[src/rtl/l2norm_pkg.sv]
// Shared types and helpers for the L2-normalisation blocks: FSM states,
// sum-of-squares width derivation and signed saturation. Purely combinational.
package l2norm_pkg;

  typedef enum logic [2:0] {
    ST_LOAD,
    ST_REQ,
    ST_WAIT,
    ST_PRIME,
    ST_DRAIN
  } state_t;

  // Wide enough for VEC_LEN squares of the most negative element.
  function automatic int acc_width(input int data_w, input int vec_len);
    return 2 * data_w + $clog2(vec_len);
  endfunction

  function automatic logic signed [63:0] sat_signed(input logic signed [63:0] v,
                                                    input int w);
    logic signed [63:0] hi;
    logic signed [63:0] lo;
    hi = (64'sd1 <<< (w - 1)) - 64'sd1;
    lo = -(64'sd1 <<< (w - 1));
    if (v > hi) begin
      return hi;
    end else if (v < lo) begin
      return lo;
    end
    return v;
  endfunction

endpackage

[src/rtl/l2norm_row_sequencer_if.sv]
// Handshake bundle between the row sequencer and its neighbours: element
// stream in, rsqrt request/response, scaled element stream out.
interface l2norm_row_sequencer_if
  import l2norm_pkg::*;
#(
  parameter int DATA_W  = 16,
  parameter int VEC_LEN = 16,
  parameter int SCALE_W = 16
);
  localparam int ACC_W = acc_width(DATA_W, VEC_LEN);

  logic                     in_valid;
  logic                     in_ready;
  logic signed [DATA_W-1:0] in_data;
  logic                     rsq_req_valid;
  logic                     rsq_req_ready;
  logic [ACC_W-1:0]         rsq_operand;
  logic                     rsq_resp_valid;
  logic [SCALE_W-1:0]       rsq_scale;
  logic                     out_valid;
  logic                     out_ready;
  logic signed [DATA_W-1:0] out_data;
  logic                     out_last;
  logic                     busy;

  modport master (
    input  in_valid, in_data, rsq_req_ready, rsq_resp_valid, rsq_scale, out_ready,
    output in_ready, rsq_req_valid, rsq_operand, out_valid, out_data, out_last, busy
  );

  modport slave (
    output in_valid, in_data, rsq_req_ready, rsq_resp_valid, rsq_scale, out_ready,
    input  in_ready, rsq_req_valid, rsq_operand, out_valid, out_data, out_last, busy
  );

endinterface

[src/rtl/l2norm_scale_sat.sv]
// Signed element times unsigned scale, saturated back to DATA_W.
// Combinational, no handshake; the caller registers the result.
module l2norm_scale_sat
  import l2norm_pkg::*;
#(
  parameter int DATA_W  = 16,
  parameter int SCALE_W = 16
) (
  input  logic signed [DATA_W-1:0] i_elem,
  input  logic [SCALE_W-1:0]       i_scale,
  output logic signed [DATA_W-1:0] o_data
);
  localparam int PROD_W = DATA_W + SCALE_W + 1;

  logic signed [PROD_W-1:0] w_prod;
  logic signed [63:0]       w_prod_ext;

  // Extra zero MSB keeps the scale non-negative in the signed product.
  assign w_prod     = i_elem * $signed({1'b0, i_scale});
  assign w_prod_ext = 64'(w_prod);
  assign o_data     = DATA_W'(sat_signed(w_prod_ext, DATA_W));

endmodule

[src/rtl/l2norm_row_sequencer.sv]
// Buffers one vector, sends its sum of squares to the rsqrt unit, replays it scaled.
// Request 1 cycle after last accept; output 2 cycles after response; stalls hold out_data.
module l2norm_row_sequencer
  import l2norm_pkg::*;
#(
  parameter int DATA_W     = 16,
  parameter int VEC_LEN    = 16,
  parameter int SCALE_W    = 16,
  parameter int SCALE_FRAC = 14
) (
  input  logic                  clk,
  input  logic                  rst,
  l2norm_row_sequencer_if.master bus
);
  localparam int ACC_W = acc_width(DATA_W, VEC_LEN);
  localparam int PTR_W = $clog2(VEC_LEN);
  localparam logic [PTR_W-1:0] LAST_IDX = PTR_W'(VEC_LEN - 1);

  if (VEC_LEN < 2 || (VEC_LEN & (VEC_LEN - 1)) != 0 || SCALE_FRAC > SCALE_W) begin : g_bad_param
    $error("l2norm_row_sequencer: illegal parameter combination");
  end

  state_t                   r_state;
  state_t                   w_state_nxt;
  logic signed [DATA_W-1:0] r_buf [VEC_LEN];
  logic [PTR_W-1:0]         r_wr_ptr;
  logic [PTR_W-1:0]         r_rd_ptr;
  logic [ACC_W-1:0]         r_acc;
  logic [SCALE_W-1:0]       r_scale;
  logic                     r_out_vld;
  logic                     r_out_last;
  logic signed [DATA_W-1:0] r_out_dat;

  logic                       w_in_rdy;
  logic                       w_in_acc;
  logic                       w_last_in;
  logic                       w_out_hs;
  logic                       w_req_vld;
  logic [ACC_W-1:0]           w_operand;
  logic signed [2*DATA_W-1:0] w_sq;
  logic [ACC_W-1:0]           w_acc_nxt;
  logic signed [DATA_W-1:0]   w_scaled;

  assign w_in_rdy  = (r_state == ST_LOAD) && !rst;
  assign w_in_acc  = bus.in_valid && w_in_rdy;
  assign w_last_in = w_in_acc && (r_wr_ptr == LAST_IDX);
  assign w_out_hs  = r_out_vld && bus.out_ready;
  assign w_sq      = bus.in_data * bus.in_data;
  assign w_acc_nxt = r_acc + ACC_W'($unsigned(w_sq));

  // The read pointer is zero whenever PRIME runs, so it also selects element 0.
  l2norm_scale_sat #(
    .DATA_W (DATA_W),
    .SCALE_W(SCALE_W)
  ) u_scale_sat (
    .i_elem (r_buf[r_rd_ptr]),
    .i_scale(r_scale),
    .o_data (w_scaled)
  );

  always_ff @(posedge clk) begin
    if (rst) begin
      r_state <= ST_LOAD;
    end else begin
      r_state <= w_state_nxt;
    end
  end

  always_comb begin
    w_state_nxt = r_state;
    w_req_vld   = 1'b0;
    w_operand   = '0;
    case (r_state)
      ST_LOAD: begin
        if (w_last_in) begin
          w_state_nxt = (w_acc_nxt == '0) ? ST_PRIME : ST_REQ;
        end
      end
      ST_REQ: begin
        w_req_vld = 1'b1;
        w_operand = r_acc;
        if (bus.rsq_req_ready) begin
          w_state_nxt = ST_WAIT;
        end
      end
      ST_WAIT: begin
        if (bus.rsq_resp_valid) begin
          w_state_nxt = ST_PRIME;
        end
      end
      ST_PRIME: begin
        w_state_nxt = ST_DRAIN;
      end
      ST_DRAIN: begin
        if (w_out_hs && r_out_last) begin
          w_state_nxt = ST_LOAD;
        end
      end
      default: begin
        w_state_nxt = ST_LOAD;
      end
    endcase
  end

  always_ff @(posedge clk) begin
    if (w_in_acc) begin
      r_buf[r_wr_ptr] <= bus.in_data;
    end
  end

  always_ff @(posedge clk) begin
    if (rst) begin
      r_wr_ptr   <= '0;
      r_rd_ptr   <= '0;
      r_acc      <= '0;
      r_scale    <= '0;
      r_out_vld  <= 1'b0;
      r_out_last <= 1'b0;
      r_out_dat  <= '0;
    end else begin
      case (r_state)
        ST_LOAD: begin
          if (w_in_acc) begin
            r_wr_ptr <= r_wr_ptr + 1'b1;
            r_acc    <= w_acc_nxt;
            // An all-zero vector skips the rsqrt unit and replays as zeros.
            if (w_last_in && (w_acc_nxt == '0)) begin
              r_scale <= '0;
            end
          end
        end
        ST_WAIT: begin
          if (bus.rsq_resp_valid) begin
            r_scale <= bus.rsq_scale;
          end
        end
        ST_PRIME: begin
          r_out_vld  <= 1'b1;
          r_out_dat  <= w_scaled;
          r_out_last <= 1'b0;
          r_rd_ptr   <= PTR_W'(1);
        end
        ST_DRAIN: begin
          if (w_out_hs) begin
            if (r_out_last) begin
              r_out_vld  <= 1'b0;
              r_out_last <= 1'b0;
              r_out_dat  <= '0;
              r_acc      <= '0;
              r_wr_ptr   <= '0;
              r_rd_ptr   <= '0;
            end else begin
              r_out_dat  <= w_scaled;
              r_out_last <= (r_rd_ptr == LAST_IDX);
              r_rd_ptr   <= r_rd_ptr + 1'b1;
            end
          end
        end
        default: begin
        end
      endcase
    end
  end

  assign bus.in_ready      = w_in_rdy;
  assign bus.rsq_req_valid = w_req_vld;
  assign bus.rsq_operand   = w_operand;
  assign bus.out_valid     = r_out_vld;
  assign bus.out_data      = r_out_dat;
  assign bus.out_last      = r_out_last;
  assign bus.busy          = !((r_state == ST_LOAD) && (r_wr_ptr == '0));

endmodule

[src/flat_wrapper.sv]
// flat-port wrapper written by rule: the top's interface ports become plain ports
module l2norm_row_sequencer_flat import l2norm_pkg::*;
#(
  parameter int DATA_W     = 16,
  parameter int VEC_LEN    = 16,
  parameter int SCALE_W    = 16,
  parameter int SCALE_FRAC = 14
)
  (clk, rst, bus_in_valid, bus_in_data, bus_rsq_req_ready, bus_rsq_resp_valid, bus_rsq_scale, bus_out_ready, bus_in_ready, bus_rsq_req_valid, bus_rsq_operand, bus_out_valid, bus_out_data, bus_out_last, bus_busy);
  l2norm_row_sequencer_if #(.DATA_W(DATA_W), .VEC_LEN(VEC_LEN), .SCALE_W(SCALE_W)) bus_i ();
  input  logic clk;
  input  logic rst;
  input wire logic [$bits(bus_i.in_valid)-1:0] bus_in_valid;
  input wire logic [$bits(bus_i.in_data)-1:0] bus_in_data;
  input wire logic [$bits(bus_i.rsq_req_ready)-1:0] bus_rsq_req_ready;
  input wire logic [$bits(bus_i.rsq_resp_valid)-1:0] bus_rsq_resp_valid;
  input wire logic [$bits(bus_i.rsq_scale)-1:0] bus_rsq_scale;
  input wire logic [$bits(bus_i.out_ready)-1:0] bus_out_ready;
  output wire logic [$bits(bus_i.in_ready)-1:0] bus_in_ready;
  output wire logic [$bits(bus_i.rsq_req_valid)-1:0] bus_rsq_req_valid;
  output wire logic [$bits(bus_i.rsq_operand)-1:0] bus_rsq_operand;
  output wire logic [$bits(bus_i.out_valid)-1:0] bus_out_valid;
  output wire logic [$bits(bus_i.out_data)-1:0] bus_out_data;
  output wire logic [$bits(bus_i.out_last)-1:0] bus_out_last;
  output wire logic [$bits(bus_i.busy)-1:0] bus_busy;
  assign bus_i.in_valid = bus_in_valid;
  assign bus_i.in_data = bus_in_data;
  assign bus_i.rsq_req_ready = bus_rsq_req_ready;
  assign bus_i.rsq_resp_valid = bus_rsq_resp_valid;
  assign bus_i.rsq_scale = bus_rsq_scale;
  assign bus_i.out_ready = bus_out_ready;
  assign bus_in_ready = bus_i.in_ready;
  assign bus_rsq_req_valid = bus_i.rsq_req_valid;
  assign bus_rsq_operand = bus_i.rsq_operand;
  assign bus_out_valid = bus_i.out_valid;
  assign bus_out_data = bus_i.out_data;
  assign bus_out_last = bus_i.out_last;
  assign bus_busy = bus_i.busy;
  l2norm_row_sequencer #(.DATA_W(DATA_W), .VEC_LEN(VEC_LEN), .SCALE_W(SCALE_W), .SCALE_FRAC(SCALE_FRAC)) u_core (.clk(clk), .rst(rst), .bus(bus_i));
endmodule
[config.mk]
export PLATFORM = ihp-sg13g2
export DESIGN_NAME = l2norm_row_sequencer_flat
export DESIGN_NICKNAME = d
export VERILOG_FILES = /design/src/rtl/l2norm_pkg.sv /design/src/rtl/l2norm_row_sequencer_if.sv /design/src/rtl/l2norm_scale_sat.sv /design/src/rtl/l2norm_row_sequencer.sv /design/src/flat_wrapper.sv
export SDC_FILE = /design/constraint.sdc
export NUM_CORES = 2
export LEC_CHECK = 0
export BUFFER_PORTS_ARGS = -buffer_cell sg13g2_buf_2
export CELL_PAD_IN_SITES_DETAIL_PLACEMENT = 1
export CELL_PAD_IN_SITES_GLOBAL_PLACEMENT = 1
export CORE_UTILIZATION = 55
export CTS_CLUSTER_DIAMETER = 100
export CTS_CLUSTER_SIZE = 6
export DETAILED_ROUTE_END_ITERATION = 10
export PLACE_DENSITY_LB_ADDON = 0.05
export SLEW_MARGIN = 20
export SYNTH_ARGS = -nofsm -noshare
export SYNTH_HDL_FRONTEND = slang
export SYNTH_SLANG_ARGS = --single-unit
[constraint.sdc]
create_clock -name clk -period 16.8 [get_ports clk]
set_input_delay 3.36 -clock clk [delete_from_list [all_inputs] [get_ports clk]]
set_output_delay 3.36 -clock clk [all_outputs]
set_load 0.1 [all_outputs]
* Word level (Yosys, flattened, before mapping) *
Memories as Yosys holds them, arrays and structs flattened. A register that Yosys moved wholly into a read port is not among the register bits.
Cells that the tools add are included.

storage, ports and cells
  register bits after elaboration = 81
  memory bits (writable) = 256
  output and inout bits = 57
  word-level logic and storage cells = 91
  memories kept = 1

operators by class
  add/subtract/negate cells = 3
  multiply operators = 2
  $lt $le $gt $ge = 2
  equality and inequality tests = 14
  muxes and demuxes = 41
  reduce and logical (&&, ||, !) cells = 20

memories
  memory        words  width  rd ports  clocked after Yosys merged registers in  wr ports  line                        source
  u_core.r_buf  16     16     1         1                                        1         l2norm_row_sequencer.sv:25  logic signed [DATA_W-1:0] r_buf [VEC_LEN];

operators by type and width
  operator                                                                           count
  36-bit 2-to-1 mux                                                                  4
  16-bit 2-to-1 mux                                                                  8
  36-bit one-hot mux with 2 select lines                                             1
  16-bit one-hot mux with 2 select lines                                             2
  36-bit by 32-bit adder with 36-bit output                                          1
  36-bit zero test                                                                   1
  33-bit by 16-bit greater-than comparator with 1-bit output, second input constant  1
  33-bit by 16-bit < comparator with 1-bit output, second input constant             1
  16-bit by 17-bit multiplier with 33-bit output                                     1
  16-bit by 16-bit multiplier with 32-bit output                                     1
  4-bit 2-to-1 mux                                                                   7
  4-bit one-hot mux with 2 select lines                                              2
  3-bit one-hot mux with 5 select lines                                              1
  3-bit 2-to-1 mux                                                                   4
  4-bit AND reduction                                                                3
  2-bit by 1-bit != test with 1-bit output, second input constant                    5
  1-bit 2-to-1 mux                                                                   9
  4-bit by 1-bit adder with 4-bit output, second input constant                      2
  4-bit == test, second input constant                                               2
  1-bit logical AND                                                                  7
  3-bit by 2-bit == test with 1-bit output, second input constant                    2
  2-bit != test, second input constant                                               3
  2-bit nonzero test                                                                 3
  4-bit zero test                                                                    1
  8 further kinds                                                                    10

* Depth between registers and ports, before layout *
  depth in word-level cells = 8
  mapped depth = 51

* Hierarchy *
A second synthesis with hierarchy kept.

second synthesis, totals
  cells, all modules = 6435
  area total of the unflattened synthesis = 80215.4 sq um

modules (own cells, without submodules)
  module                instances  cells each  area each (sq um)
  l2norm_row_sequencer  1          4181        57109.7
  l2norm_scale_sat      1          2254        23105.7

* Worst setup path before layout *
No wires, ideal clock.

  kind = in2reg
  start = input port bus_in_data[2]
  end = register u_core.r_scale[10]
  library setup time = 121 ps
  arrival = 8649 ps
  required time = 16679 ps
  setup slack = 8030 ps
  stages on the path = 43
  buffers on the path = 9
  path through = buf_8 buf_16 nand2_1 xnor2_1 buf_2 and4_1 or4_1 nor2_1 xor2_1 xnor2_1 buf_1 a21oi_1 or2_1 xnor2_1 buf_2 xnor2_1 o21ai_1 nor4_1 (+7 left out) a221oi_1 nor4_2 a221oi_1 o21ai_1 a221oi_1 o21ai_1 a21o_2 a221oi_1 or3_1 buf_8 a21o_2 and3_1 nor3_2 or4_1 a221oi_1 buf_8 buf_16 o21ai_1

on the way
  longest elaborated chain between the ends = 6

ends and longest elaborated chain
  item                                            line                         source
  from (decl)                                     flat_wrapper.sv:14           input wire logic [$bits(bus_i.in_data)-1:0] bus_in_data;
  16-bit by 16-bit multiplier with 32-bit output  l2norm_row_sequencer.sv:48   assign w_sq = bus.in_data * bus.in_data;
  36-bit by 32-bit adder with 36-bit output       l2norm_row_sequencer.sv:49   assign w_acc_nxt = r_acc + ACC_W'($unsigned(w_sq));
  36-bit zero test                                l2norm_row_sequencer.sv:127  if (w_last_in && (w_acc_nxt == '0)) begin
  1-bit logical AND                               l2norm_row_sequencer.sv:127
  2-bit != test (no source line)                  n/a
  4-bit AND reduction (no source line)            n/a
  to (signal assigned)                            l2norm_row_sequencer.sv:134  r_scale <= bus.rsq_scale;
  to (decl)                                       l2norm_row_sequencer.sv:29   logic [SCALE_W-1:0] r_scale;

No other way between the ends.
A chain may end at the register's enable or synchronous reset.

* Final worst setup path *
  start = input port bus_in_data[3]
  end = register u_core.r_scale[4]

The elaborated chain is that of the path after synthesis.

==> metrics.txt <==
status=finished, violations left; failing checks=max-fanout violations; Max Fanout on Critical Path=8; antenna violations before repair=0; total power per unit cell area=63.3 nW/um^2; cell taking the most area after synthesis=dfrbpq_1; Tcrit/Tclk final=66.3%; Tap Cells=0; setup TNS=0 ns; Die ar.=176000 um^2; H-tree depth=4; Core ar.=146000 um^2; Ports=95; Top FF cell, synth=dfrbpq_1; vias in the first global route=44266; CTS sink count=341; area share of the largest cell type after synthesis=20.6%; Area Overhead vs Synth=3.70%; IO Port Bufs=94; Post-DRT Antenna Nets=0; via/cell ratio=6.64; max cap viols=0; count of final hold-check violations=0; GPL Wtd Cong=0.504; die extent in x=419 um; Slew Viols, Final=0; mapped cell area=81200 um^2; Nets=6694; WL/cell=30.5 um; cts repair resizes=0; clock root buffer=buf_16; Clock Latency Late Sink=0.33 ns; P_leak=3580 nW; DR iter-0 viols=2781; All-Layer GR Usage=14.6%; first-pass GRT wire length=311 mm; hpwl dp=162 mm; GRT Residual Overflow=0; Die H=419 um; Residual DRC=0; Warnings, synthesis=1; worst clock skew=0.0271 ns; Routed WL=203 mm; Worst Setup Start Kind=input port; # diodes=0; Yosys cell types=40; Worst Path Arrival=11.35 ns; RSZ-0062 raised after global routing=false; post-synthesis sequential area ratio=20.6%; crit path time final=11.15 ns; cells after synthesis=6495; Initial Util=55.4%; TritonCTS Buffers=77; Setup CP Type=input port to flip-flop; CP dominant cell by count=buf_1; CTS Hold Bufs=0; final setup fails=0; slew margin rel.=64.2%; TritonCTS clock tree=done; Reg clk slew, reported paths=0.02 ns; final core utilization=57.5%; postcts setup bufs=0; share of layout cells above drive strength 1=3.12%; Largest stage delay, worst path=0.40 ns; fmax=89.7 MHz; max-fanout violation count=1; Worst setup EP type=flip-flop; Avg Cell Area, Syn=12.5 um^2; Hold Crit Class=flip-flop to flip-flop; top cells by area, synth=dfrbpq_1 (21%), xnor2_1 (12%), nand2_1 (7.7%), o21ai_1 (7.3%), buf_1 (5.0%); Yosys reg bits=341; worst vdd ir=4.46 mV; largest net degree at the start of global routing=17; total chip power=5.32 mW; critical path's slowest cell=a221oi_1; Worst EP required=17.00 ns; via total after detailed routing=44282; Max clock buf depth=3; Placement Rows=101; Worst-Margin Slew=0.897 ns; Pre-antenna DRT Iters=5
power breakdown:
| part | total [mW] | switching (mW) | internal (mW) |
|---|---|---|---|
| Sequential | 1.19 | 0.0270 | 1.16 |
| Clock | 1.02 | 0.308 | 0.705 |
| Combinational | 3.12 | 2.01 | 1.11 |
| Total | 5.32 | 2.35 | 2.97 |
area by class of cell:
type                       count  area (um^2)
fill                       10689        62300
multi-input combinational   5191        56200
sequential                   341        16700
timing repair buffer         540         4090
clock buffer                  82         3700
tie                          341         2470
inverter                     164          900
clock inverter                 6         50.8
registers in the layout, summed over array words and instances, names as in the netlist, named ones only:
name	count
u_core.r_rd_ptr	4
u_core.r_acc	36
u_core.bus.out_valid	1
u_core.r_scale	16
u_core.r_buf	256
u_core.r_wr_ptr	4
u_core.bus.out_data	16
u_core.bus.out_last	1
u_core.r_state	3
critical path: cells and delay by family:
family,cells,cell delay [ns]
XOR/XNOR,1,0.15
AND/OR/NAND/NOR,11,2.00
buffers and inverters,13,2.35
AO/OA/AOI/OAI,20,3.47
routing by layer:
| metal | wire (um) | up-vias | track usage (%) |
|---|---|---|---|
| Metal2 | 109000 | 20952 | 37.3 |
| Metal3 | 85300 | 1175 | 22.0 |
| Metal5 | 135 | - | 0 |
| Metal4 | 8640 | 15 | 0.446 |
| Metal1 | - | 22140 | - |
worst paths after layout:
| check | startpoint | to | slack [ns] | depth (start not counted) |
|---|---|---|---|---|
| max reg2reg | flip-flop | u_core.bus.out_data[13]$_SDFFE_PP0P_ | 7.48 | 40 |
| min reg2reg | u_core.r_buf[1][8]$_DFFE_PP_ | u_core.r_buf[1][8]$_DFFE_PP_ | 0.28 | 2 |
| max | bus_in_data[3] | u_core.r_scale[4]$_SDFFE_PP0P_ | 5.65 | 45 |
| min | u_core.r_buf[1][8]$_DFFE_PP_ | u_core.r_buf[1][8]$_DFFE_PP_ | 0.28 | 2 |
cell usage in the layout, fill, tap and decap left out, types with 40 or more instances in the layout:
master	netlist	routed
and2_1	208	208
xor2_1	244	244
nand4_1	83	83
or2_1	91	91
inv_1	160	162
nand2b_1	190	190
a21o_1	174	174
o21ai_1	649	649
mux4_1	77	77
buf_2	145	94
mux2_1	215	215
nand2_1	864	864
nor2b_1	95	95
xnor2_1	655	655
buf_16	5	81
a22oi_1	130	130
a21oi_1	407	407
nand3_1	196	196
nand3b_1	46	46
buf_1	554	446
dfrbpq_1	341	341
a221oi_1	108	108
nor3_1	123	123
tiehi	1	341
nor2_1	459	459
and3_1	40	40
nor4_1	41	41
cells by family after synthesis:
kind of cell              count (synthesis)  synth area share [%]
AOI/OAI and AO/OA                      1475                  18.3
xor gates and xnor gates                899                  16.1
buffers and inverters                   962                  10.1
DFF                                     341                  20.6
muxes                                   292                  8.42
other                                     1               0.00894
and+or+nand+nor                        2525                  26.5
through the flow:
step	area [um^2]	setup WS, ns	hold slack (ns)	std cells
floorplan	83600	8.03	0.262	6835
finish	84200	5.65	0.282	6665
detailed placement	80400	5.52	0.277	6577
global route	84200	4.97	0.296	6665
CTS	84200	5.89	0.284	6665
global placement	80400	5.79	0.271	6577
Yosys cell counts, types with 3 or more instances:
cell / n
o21ai_1: 649
inv_1: 160
a21o_1: 174
nor4_1: 41
nand2_1: 864
nor2b_1: 95
buf_2: 145
xor2_1: 244
nand2_2: 6
mux4_1: 77
a21oi_2: 5
nor3_1: 123
nand4_1: 83
or3_1: 29
buf_4: 53
or4_1: 20
and4_1: 23
nor4_2: 5
and3_1: 40
buf_1: 554
xnor2_1: 655
or2_1: 91
mux2_1: 215
and2_1: 208
buf_16: 5
a221oi_1: 108
nor3_2: 3
a21oi_1: 407
nand3_1: 196
nor2_1: 459
buf_8: 41
nand2b_1: 190
dfrbpq_1: 341
nand3b_1: 46
inv_2: 4
a22oi_1: 130
(Power assumes the default switching activity.)
